File: config.mk
export PLATFORM = asap7
export DESIGN_NAME = freq_meas_scheduler
export DESIGN_NICKNAME = d
export VERILOG_FILES = /design/src/rtl/freq_meas_scheduler.sv
export SDC_FILE = /design/constraint.sdc
export NUM_CORES = 1
export LEC_CHECK = 0
export ABC_AREA = 1
export BUFFER_PORTS_ARGS = -buffer_cell BUFx3_ASAP7_75t_R
export CORE_UTILIZATION = 51
export CORNER = TC
export CTS_CLUSTER_SIZE = 12
export DETAILED_ROUTE_END_ITERATION = 8
export PLACE_DENSITY_LB_ADDON = 0.08
export SKIP_CTS_REPAIR_TIMING = 1
export SLEW_MARGIN = 15
export SYNTH_ARGS = -nofsm -noshare
export SYNTH_HDL_FRONTEND = slang
export SYNTH_SLANG_ARGS = --single-unit
File: constraint.sdc
# times in ps, capacitances in fF
create_clock -name clk -period 330 [get_ports clk]
set_input_delay 16.5 -clock clk [delete_from_list [all_inputs] [get_ports clk]]
set_output_delay 16.5 -clock clk [all_outputs]
set_load 5 [all_outputs]
File: src/rtl/freq_meas_scheduler.sv
// Time-shares one frequency counter across NCH pulse sources: sweeps the enabled
// channels in ascending order, averages 2**NSAMP_LOG2 periods each and reports one result per channel.
module freq_meas_scheduler #(
    parameter int unsigned NCH        = 4,
    parameter int unsigned CH_W       = 2,
    parameter int unsigned CNT_W      = 16,
    parameter int unsigned NSAMP_LOG2 = 2,
    parameter int unsigned TIMEOUT    = 65535
) (
    input  logic             clk,
    input  logic             rst,
    input  logic             start,
    input  logic [NCH-1:0]   chan_mask,
    output logic             busy,
    output logic             meas_en,
    output logic [CH_W-1:0]  meas_sel,
    input  logic             meas_vld,
    input  logic [CNT_W-1:0] meas_cnt,
    output logic             res_vld,
    output logic [CH_W-1:0]  res_chan,
    output logic [CNT_W-1:0] res_avg,
    output logic             res_timeout,
    output logic             done
);

    localparam int unsigned ACC_W  = CNT_W + NSAMP_LOG2;
    localparam int unsigned SAMP_W = (NSAMP_LOG2 > 0) ? NSAMP_LOG2 : 1;
    localparam int unsigned TO_W   = (TIMEOUT > 2) ? $clog2(TIMEOUT) : 1;

    localparam logic [SAMP_W-1:0] SAMP_LAST = SAMP_W'((1 << NSAMP_LOG2) - 1);
    localparam logic [TO_W-1:0]   TO_LAST   = TO_W'(TIMEOUT - 1);

    localparam logic [2:0] S_IDLE   = 3'd0;
    localparam logic [2:0] S_ARM    = 3'd1;
    localparam logic [2:0] S_WAIT   = 3'd2;
    localparam logic [2:0] S_REPORT = 3'd3;
    localparam logic [2:0] S_DONE   = 3'd4;

    logic [2:0]        state, state_nxt;
    logic [NCH-1:0]    mask_q, mask_nxt;
    logic              arm_cnt, arm_nxt;
    logic [ACC_W-1:0]  acc, acc_nxt, acc_sum;
    logic [SAMP_W-1:0] samp, samp_nxt;
    logic [TO_W-1:0]   tcnt, tcnt_nxt;
    logic [CH_W-1:0]   sel_nxt, res_chan_nxt;
    logic [CNT_W-1:0]  res_avg_nxt;
    logic              res_to_nxt;
    logic              first_found, nxt_found;
    logic [CH_W-1:0]   first_ch, nxt_ch;

    assign acc_sum = acc + ACC_W'(meas_cnt);

    // Channel search: lowest bit of the incoming mask, and next latched bit above meas_sel
    always_comb begin
        first_found = 1'b0;
        first_ch    = '0;
        nxt_found   = 1'b0;
        nxt_ch      = '0;
        for (int i = NCH - 1; i >= 0; i--) begin
            if (chan_mask[i]) begin
                first_found = 1'b1;
                first_ch    = CH_W'(i);
            end
            if (mask_q[i] && (i > int'(meas_sel))) begin
                nxt_found = 1'b1;
                nxt_ch    = CH_W'(i);
            end
        end
    end

    always_ff @(posedge clk or posedge rst) begin
        if (rst) begin
            state <= S_IDLE;
        end else begin
            state <= state_nxt;
        end
    end

    // Next-state and next-output logic
    always_comb begin
        state_nxt    = state;
        mask_nxt     = mask_q;
        arm_nxt      = arm_cnt;
        acc_nxt      = acc;
        samp_nxt     = samp;
        tcnt_nxt     = tcnt;
        sel_nxt      = meas_sel;
        res_chan_nxt = res_chan;
        res_avg_nxt  = res_avg;
        res_to_nxt   = res_timeout;
        case (state)
            S_IDLE: begin
                arm_nxt = 1'b0;
                if (start) begin
                    mask_nxt = chan_mask;
                    if (first_found) begin
                        sel_nxt   = first_ch;
                        state_nxt = S_ARM;
                    end else begin
                        state_nxt = S_DONE;
                    end
                end
            end
            S_ARM: begin
                acc_nxt  = '0;
                samp_nxt = '0;
                tcnt_nxt = '0;
                arm_nxt  = 1'b1;
                if (arm_cnt) begin
                    state_nxt = S_WAIT;
                end
            end
            S_WAIT: begin
                tcnt_nxt = tcnt + 1'b1;
                if (meas_vld) begin
                    acc_nxt  = acc_sum;
                    samp_nxt = samp + 1'b1;
                end
                // A final sample on the timeout cycle still yields a valid result
                if (meas_vld && (samp == SAMP_LAST)) begin
                    state_nxt    = S_REPORT;
                    res_chan_nxt = meas_sel;
                    res_avg_nxt  = acc_sum[ACC_W-1:NSAMP_LOG2];
                    res_to_nxt   = 1'b0;
                end else if (tcnt == TO_LAST) begin
                    state_nxt    = S_REPORT;
                    res_chan_nxt = meas_sel;
                    res_avg_nxt  = '0;
                    res_to_nxt   = 1'b1;
                end
            end
            S_REPORT: begin
                arm_nxt = 1'b0;
                if (nxt_found) begin
                    sel_nxt   = nxt_ch;
                    state_nxt = S_ARM;
                end else begin
                    state_nxt = S_DONE;
                end
            end
            S_DONE: begin
                state_nxt = S_IDLE;
            end
            default: begin
                state_nxt = S_IDLE;
            end
        endcase
    end

    // Registered datapath and outputs, aligned with the state they belong to
    always_ff @(posedge clk or posedge rst) begin
        if (rst) begin
            mask_q      <= '0;
            arm_cnt     <= 1'b0;
            acc         <= '0;
            samp        <= '0;
            tcnt        <= '0;
            busy        <= 1'b0;
            meas_en     <= 1'b0;
            meas_sel    <= '0;
            res_vld     <= 1'b0;
            res_chan    <= '0;
            res_avg     <= '0;
            res_timeout <= 1'b0;
            done        <= 1'b0;
        end else begin
            mask_q      <= mask_nxt;
            arm_cnt     <= arm_nxt;
            acc         <= acc_nxt;
            samp        <= samp_nxt;
            tcnt        <= tcnt_nxt;
            busy        <= (state_nxt != S_IDLE);
            meas_en     <= (state_nxt == S_WAIT);
            meas_sel    <= sel_nxt;
            res_vld     <= (state_nxt == S_REPORT);
            res_chan    <= res_chan_nxt;
            res_avg     <= res_avg_nxt;
            res_timeout <= res_to_nxt;
            done        <= (state_nxt == S_DONE);
        end
    end

endmodule

======== Yosys cells after proc, flatten, opt, wreduce, memory -nomap -nowiden ========
Index checks and enable logic that the tools add are counted.
cells by class
  add/sub/neg operators ................... 3
  $lt $le $gt $ge ......................... 3
  equality and inequality tests ........... 12
  multiplexer cells ....................... 37
  reductions and logical operators ........ 15
operator list
  kind                                                 number
  case mux 18 bit (2 select lines)                     1
  two-way mux 16 bit                                   2
  case mux 16 bit (2 select lines)                     1
  two-way mux 2 bit                                    13
  adder 18 x 16 -> 18 bit                              1
  two-way mux 18 bit                                   1
  two-way mux 3 bit                                    6
  adder 16 x 1 -> 16 bit, second input constant        1
  equality test 16 bit, second input constant          1
  equality test 3 x 2 -> 1 bit, second input constant  4
  case mux 3 bit (4 select lines)                      1
  two-way mux 1 bit                                    9
  != test 2 bit, second input constant                 4
  case mux 2 bit (2 select lines)                      2
  nonzero test 2 bit                                   4
  AND reduction 2 bit                                  3
  greater-than comparator 2 bit, first input constant  2
  logical AND 1 bit                                    4
  AND reduction 4 bit                                  1
  equality test 3 x 1 -> 1 bit, second input constant  1
  equality test 3 bit, second input constant           1
  zero test 3 bit                                      1
  nonzero test 3 bit                                   1
  adder 2 x 1 -> 2 bit, second input constant          1
  4 further kinds                                      4
storage, ports and cells
  register bits after elaboration ......... 69
  bits of input ports ..................... 24
  output and inout port bits .............. 25
  logic and storage cells ................. 84

======== Logic depth before layout (Yosys ltp) ========
Gate-level depths: netlist of the first run.
  depth in word-level cells ............... 8
  mapped depth ............................ 12
  mapped depth without buffers ............ 12

======== Worst setup path before layout of the first run ========
Ideal clock, no wire load.
  path type ............................... flip-flop to flip-flop
  start ................................... reg acc[1]
  end ..................................... reg res_avg[10]
  setup time .............................. 28.3 ps
  data arrival time ....................... 305.5 ps
  data required time ...................... 301.7 ps
  slack ................................... -3.7 ps
  stages on the path, launching flop included .. 12
  buffers on the path ..................... 0
  clock period less this slack ............ 333.7 ps
  path through ............................ DFFASRHQNx1 > INVx1 > FAx1 > INVx1 > OAI21x1 > AOI21x1 > NAND2x2 > NAND2x2 > AOI21x1 > AOI21x1 > OAI21x1 > OAI21x1
between the ends
  longest elaborated chain between the ends .. 2
RTL lines
  what                     RTL line  source
  from (decl)              42        logic [ACC_W-1:0] acc, acc_nxt, acc_sum;
  from (signal assigned)   169       acc <= acc_nxt;
  adder 18 x 16 -> 18 bit  51        assign acc_sum = acc + ACC_W'(meas_cnt);
  two-way mux 16 bit       120       if (meas_vld && (samp == SAMP_LAST)) begin
  to (signal assigned)     177       res_avg <= res_avg_nxt;
  to (decl)                21        output logic [CNT_W-1:0] res_avg,
No other way between the ends.
A chain may end at the register's enable or synchronous reset.

======== Worst setup path after layout of the first run ========
  start ................................... reg acc[2]
  end ..................................... reg res_avg[13]
The elaborated chain is that of the path after synthesis.

==> flow_summary_export.csv, run 1 <==
group,metric,value,unit
synthesis,synth_area,71.0,um2
critical_path,crit_path_frequent_cell,"OAI21x1",
detailed_routing,wire_per_inst,1.77,um
clock_tree,clk_latency,65,ps
place,place_inst,759,
critical_path,r2r_start,"acc[2]",
floorplan,die_h,13.8,um
critical_path,crit_path_end_kind,"flip-flop",
critical_path,setup.worst_path.end,"res_avg[13]",
clock_tree,cts_max_level,3,
detailed_routing,via_count,5045,
run_status,status,"completed",
power,finalPower,1.56,mW
timing,slew_viol_final,0,
critical_path,worst_setup_path_start_kind,"flip-flop",
clock_tree,clock_sinks,67,
global_route,grt_pass1_vias,4827,
critical_path,reg2reg_setup_slack,18,ps
synthesis,ys_seq_elements,67,
timing,clock_skew,5.08,ps
timing,rsz0062_at_grt,"no",
critical_path,cp_num_cells,9,
final_layout,area_growth,16.5,%
clock_tree,clk_pin_slew_worst_paths,22,ps
place,dp.final_hpwl,1090,um
place,io_buffers,48,
global_route,grt_usage,9.39,%
detailed_routing,wirelength,1400,um
critical_path,crit_slowest_cell,"DFFASRHQNx1",
timing,setup_viol,0,
detailed_routing,drt_iter0_markers,109,
critical_path,cp.required,374,ps
min_path,min_path_type,"input port to async pin",
final_layout,mostFrequentLayoutCells,"INVx1 (112), DFFASRHQNx1 (67), TIEHIx1 (67)",
synthesis,yosysUniqueCellTypes,41,
clock_tree,root_buffer,"BUFx4",
detailed_routing,viasPerCell,6.41,
final_layout,drive_above_1_share,25.2,%
power,ir_worst_vdd,5.57,mV
synthesis,ys_warn_count,1,
power,power_density,18800,nW/um2
critical_path,critPathBufInv,1,
clock_tree,cts_buffers,9,
timing,hold_violations,0,
detailed_routing,drc,0,
timing,min_period_over_period,94.5,%
timing,fmax,3.21,GHz
critical_path,r2r_cells,9,
critical_path,crit_path_max_fanout,7,
timing,finalSetupTns,0,ps
synthesis,async_flop_share,100,%
critical_path,worstPathArrival,356,ps
final_layout,layout.nets,722,
global_route,grt_start_max_net_pins,37,
global_route,grt_overflow_total,0,
synthesis,synthFlopType,"DFFASRHQNx1",
clock_tree,cts_tree,"built",
synthesis,syn_avg_cell_area,0.127,um2
floorplan,floorplan.rows,43,
floorplan,start_util,52.0,%
timing,fin_crit,312,ps
timing,tightest_slew,166,ps
final_layout,fill_cells,738,
job,maxCapViolations,0,
floorplan,die_area,190,um2
floorplan,core,137,um2
critical_path,crit_family,"flip-flops",
global_route,grt_pass1_wl,2310,um
power,cellLeakagePower,57.9,nW
critical_path,critPathKind,"flip-flop to flip-flop",
synthesis,ys_seq_area_share,35.8,%
critical_path,critPathLaunch,"acc[2]",
floorplan,pin_count,49,
critical_path,crit_chain,"XNOR2x1 > INVx2 > NOR2x1 > OAI21x1 > OAI21x1 > AND2x2 > OAI21x1 > NAND2x2 > OAI21x1",
detailed_routing,firstDrtPassIters,3,
final_layout,final_common_cell,"INVx1",
floorplan,die_x,13.8,um
final_layout,stdcell_count,787,
final_layout,antenna_cells,0,
timing,whs,3.39,ps
synthesis,netlist_instances,561,
clock_tree,clockBufferDepth,2,
place,place_congestion,0.555,
critical_path,r2r-end,"res_avg[13]",
timing,slew-limit-headroom,48.0,%
critical_path,critPathMaxStageDelay,94,ps
detailed_routing,drtAntennaViolNets,0,
worst min path at each step:
stage	startpoint	to	depth (start not counted)
after CTS	chan_mask[3]	mask_q[3]	2
after detailed placement	chan_mask[3]	mask_q[3]	2
after global placement	chan_mask[3]	mask_q[3]	2
after global routing	start	done	3
final	rst	busy	3
after floorplan	chan_mask[1]	mask_q[1]	1
through the flow:
| step | cell area [um2] | util (%) | setup WS [ps] |
|---|---|---|---|
| 2_1_floorplan | 73.9 | - | 6.66 |
| 3_3_place_gp | 80.2 | 58.7 | 20.0 |
| 3_5_place_dp | 80.2 | 58.7 | 17.1 |
| 4_1_cts | 81.8 | 59.8 | 17.0 |
| 5_1_grt | 82.7 | 60.5 | 5.40 |
| 6_report | 82.7 | 60.5 | 18.2 |
sequential cells by signal, summed over array words and instances, names as in the netlist:
| name | cells |
|---|---|
| mask_q | 3 |
| res_chan | 2 |
| samp | 2 |
| res_vld | 1 |
| busy | 1 |
| state | 2 |
| done | 1 |
| meas_sel | 2 |
| acc | 18 |
| res_timeout | 1 |
| res_avg | 16 |
| arm_cnt | 1 |
| tcnt | 16 |
| meas_en | 1 |
synthesized netlist by cell type (2+ instances only):
cell type | number | area share, %
AOI22x1 | 3 | 0.62
NAND3x1 | 4 | 0.90
AND2x2 | 32 | 3.9
OA211x2 | 2 | 0.33
OA21x2 | 10 | 1.4
AO21x1 | 39 | 4.8
OR4x1 | 2 | 0.29
OAI21x1 | 42 | 6.9
INVx1 | 114 | 7.0
BUFx6f | 2 | 0.41
AOI21x1 | 44 | 7.2
NAND2x2 | 8 | 1.6
AND3x1 | 15 | 1.8
AO22x2 | 2 | 0.41
AO21x2 | 3 | 0.43
NOR3x1 | 4 | 0.90
BUFx12f | 2 | 0.74
XNOR2x1 | 4 | 0.99
XNOR2x2 | 11 | 2.5
BUFx2 | 6 | 0.62
AO32x1 | 5 | 0.82
XOR2x2 | 8 | 1.8
INVx4 | 2 | 0.25
NOR2x1 | 58 | 7.1
AO22x1 | 5 | 0.92
NOR2x2 | 5 | 1.0
NAND2x1 | 44 | 5.4
DFFASRHQNx1 | 67 | 36
BUFx3 | 3 | 0.37
OAI22x1 | 4 | 0.82
tightest hold or removal path, stage by stage:
cell and delay (ps):
BUFx2 15, BUFx3 16, INVx2 61
cell families (layout without fill, tap and decap cells):
kind of cell             Yosys count  after routing  synth area share [%]
adder cells (fa/ha/maj)            2              2                 0.472
flip-flops                        67             67                  35.8
buffers and inverters            131            205                  9.59
AND/OR/NAND/NOR                  177            177                  23.9
other                              1             67                0.0616
XOR/XNOR                          24             24                  5.52
AO/OA/AOI/OAI                    159            159                  24.7
power by group:
| group | leakage [nW] | total, mW | internal, mW | switching, mW |
|---|---|---|---|---|
| Clock | 1.88 | 0.164 | 0.0741 | 0.0896 |
| Combinational | 45.3 | 0.980 | 0.387 | 0.593 |
| Sequential | 10.7 | 0.414 | 0.335 | 0.0790 |
| Total | 57.9 | 1.56 | 0.796 | 0.762 |
routing by layer:
layer / wire (um) / global-route usage [%] / vias up
M7: 0 / 0 / -
M6: 0 / 0 / 0
M5: 44 / 3.13 / 0
M4: 116 / 2.30 / 38
M3: 703 / 19.2 / 255
M2: 531 / 21.3 / 2782
M1: - / - / 1970
layout make-up:
class / instances / area [um2] / share of cell area [%]
multi-input combinational: 362 / 38.8 / 46.9
sequential: 67 / 25.4 / 30.7
timing repair buffer: 72 / 6.23 / 7.53
inverter: 118 / 5.32 / 6.43
tie: 67 / 2.93 / 3.54
tap: 86 / 2.51 / 3.03
clock buffer: 11 / 1.27 / 1.53
clock inverter: 4 / 0.306 / 0.370
No activity file was read; power rests on OpenSTA's default activity.
==> run 2: changes to the inputs <==
--- a/config.mk
+++ b/config.mk
@@ -5,7 +5,7 @@
 export SDC_FILE = /design/constraint.sdc
 export NUM_CORES = 1
 export LEC_CHECK = 0
-export ABC_AREA = 1
+export ABC_AREA = 0
 export BUFFER_PORTS_ARGS = -buffer_cell BUFx3_ASAP7_75t_R
 export CORE_UTILIZATION = 51
 export CORNER = TC
==> run 2 against run 1 <==
Against the previous run:
- the run now ends with negative setup slack unresolved
- via count shrank 4.4%
- core utilization grew 5.0 points
- critical path depth grew 2
- power shrank 15%
- critical endpoint is now res_avg[15]
- highest routed layer unchanged
==> flow_summary_export.csv, run 2 <==
group,metric,value,unit
synthesis,synthTopCellsByArea,"DFFASRHQNx1 (40%), XNOR2x2 (5.6%), AO21x1 (5.5%), INVx1 (5.0%), AO22x1 (3.9%)",
final_layout,reg_top3,"acc (18), res_avg (16), tcnt (16)",
timing,hold_violations,0,
power,power_density,17000,nW/um2
synthesis,synth_area,63.4,um2
critical_path,crit_path_max_fanout,4,
global_route,grt_pass1_vias,4427,
detailed_routing,drc,0,
final_layout,fin_area,78.4,um2
final_layout,area_growth,23.7,%
run_status,violations,"negative setup slack",
detailed_routing,firstDrtPassIters,4,
timing,min_period_over_period,106,%
synthesis,ys_seq_area_share,40.1,%
place,io_buffers,48,
clock_tree,clk_pin_slew_worst_paths,23,ps
synthesis,netlist_instances,460,
clock_tree,clk_latency,63,ps
floorplan,die_x,13.1,um
timing,tightest_slew,157,ps
detailed_routing,dr_wl_m4,115,um
job,maxCapViolations,0,
critical_path,reg2reg_setup_slack,-19,ps
clock_tree,cts_max_level,3,
critical_path,worst_setup_path_start_kind,"flip-flop",
critical_path,r2r_start,"acc[0]",
final_layout,largest_reg_flops,18,
timing,rsz0062_at_grt,"yes",
synthesis,synthFlopType,"DFFASRHQNx1",
floorplan,pin_count,49,
place,dp.final_hpwl,981,um
final_layout,fill_cells,664,
synthesis,yosysUniqueCellTypes,37,
critical_path,r2r-end,"res_avg[15]",
clock_tree,clock_sinks,67,
floorplan,floorplan.rows,40,
final_layout,mostFrequentLayoutCells,"BUFx3 (88), INVx1 (69), DFFASRHQNx1 (67), TIEHIx1 (67), AO21x1 (37)",
synthesis,ys_warn_count,1,
critical_path,worstPathArrival,407,ps
synthesis,yosys.area.top_type,"DFFASRHQNx1",
detailed_routing,wire_per_inst,1.82,um
synthesis,ys_seq_elements,67,
detailed_routing,drt_iter0_markers,85,
detailed_routing,wl_m2,489,um
timing,slew-limit-headroom,51.1,%
synthesis,syn_avg_cell_area,0.138,um2
run_status,status,"finished, violations left",
timing,fin_ws,-18.6,ps
timing,slew_viol_final,0,
timing,fin_crit,349,ps
critical_path,cp.required,389,ps
global_route,grt_overflow_total,0,
clock_tree,clockBufferDepth,2,
critical_path,r2r_cells,11,
clock_tree,cts_tree,"built",
critical_path,setup.worst_path.end,"res_avg[15]",
timing,fmax,2.87,GHz
clock_tree,cts_buffers,9,
timing,setup_viol,11,
detailed_routing,drtAntennaViolNets,0,
final_layout,final_common_cell,"BUFx3",
floorplan,die_h,13.1,um
synthesis,async_flop_share,100,%
floorplan,core,120,um2
floorplan,die_area,173,um2
power,ir_worst_vdd,7.22,mV
detailed_routing,dr_wl_m3,651,um
min_path,min_path_type,"input port to async pin",
synthesis,yosysMostFrequentCell,"INVx1",
timing,clock_skew,4.30,ps
place,place_congestion,0.524,
final_layout,drive_above_1_share,38.1,%
floorplan,start_util,53.0,%
global_route,grt_pass1_wl,2080,um
critical_path,crit_path_end_kind,"flip-flop",
place,place_area,75.0,um2
detailed_routing,via_count,4824,
synthesis,netlist.area_leader.share,40.1,%
clock_tree,root_buffer,"BUFx4",
final_layout,antenna_cells,0,
critical_path,critPathLaunch,"acc[0]",
power,cellLeakagePower,60.3,nW
final_layout,top_register,"acc",
detailed_routing,viasPerCell,6.78,
synthesis,synthTopCellsByCount,"INVx1 (72), DFFASRHQNx1 (67), AO21x1 (40)",
detailed_routing,wirelength,1300,um
global_route,grt_usage,9.17,%
critical_path,critPathKind,"flip-flop to flip-flop",
place,dp_slack,-23.8,ps
final_layout,layout.nets,652,
global_route,grt_start_max_net_pins,36,
[run 2: final cells by class]
type	instances	area [um2]	area share, %
inverters	73	3.25	4.15
clock buffers	13	1.44	1.84
tie cells	67	2.93	3.74
flip-flops and latches	67	25.4	32.4
clock inverters	3	0.248	0.316
well taps	80	2.33	2.98
repair buffers	102	8.72	11.1
multi-input cells	307	34.0	43.4
[run 2: metrics by stage]
step | cells | setup TNS [ps] | hold WS [ps] | util (%) | power (mW)
after floorplan | 526 | -51.0 | 27.2 | - | 0.978
after global placement | 677 | -67.5 | 46.2 | 62.7 | 1.14
after detailed placement | 677 | -125 | 46.8 | 62.7 | 1.14
after CTS | 693 | -167 | -24.8 | 64.2 | 1.31
after global routing | 712 | -274 | 1.11 | 65.5 | 1.38
final | 712 | -124 | 3.05 | 65.5 | 1.33
[run 2: metal layers]
layer	GRT usage (%)	part of all wire [%]
M2	21.2	38
M3	18.3	50
M4	2.21	8.9
M5	3.22	3.1
M6	0	0
M7	0	0
[run 2: power by group]
part	internal [mW]	total (mW)	switching (mW)	leakage, nW
clock network	0.0815	0.170	0.0887	2.04
logic	0.396	0.807	0.411	48.0
registers	0.296	0.355	0.0589	10.3
[run 2: worst min-delay path by stage]
stage	from	to	slack, ps	cells past startpoint
finish	rst	res_avg[10]	3	3
global route	meas_cnt[0]	acc[0]	1	4
CTS	chan_mask[2]	mask_q[2]	-25	2
detailed placement	chan_mask[2]	mask_q[2]	47	2
global placement	chan_mask[2]	mask_q[2]	46	2
floorplan	chan_mask[2]	mask_q[2]	27	1
[run 2: cells by family (layout without fill, tap and decap cells)]
group,after synthesis,after routing,synth area share (%)
compound gates,128,128,23.5
xor+xnor,34,34,8.61
fa+ha+maj,5,5,1.15
buf+inv,85,191,6.44
flops,67,67,40.1
other cells,1,67,0.0690
simple gates,140,140,20.1
[run 2: worst max-delay path: stages (launching register included)]
cell and delay, ps:
DFFASRHQNx1 65, INVx2 12, AND2x4 20, FAx1 26, INVx1 16, MAJx2 30
MAJx2 30, AO21x2 32, NAND3x1 22, AO21x1 28, XNOR2x2 36, AO22x1 25
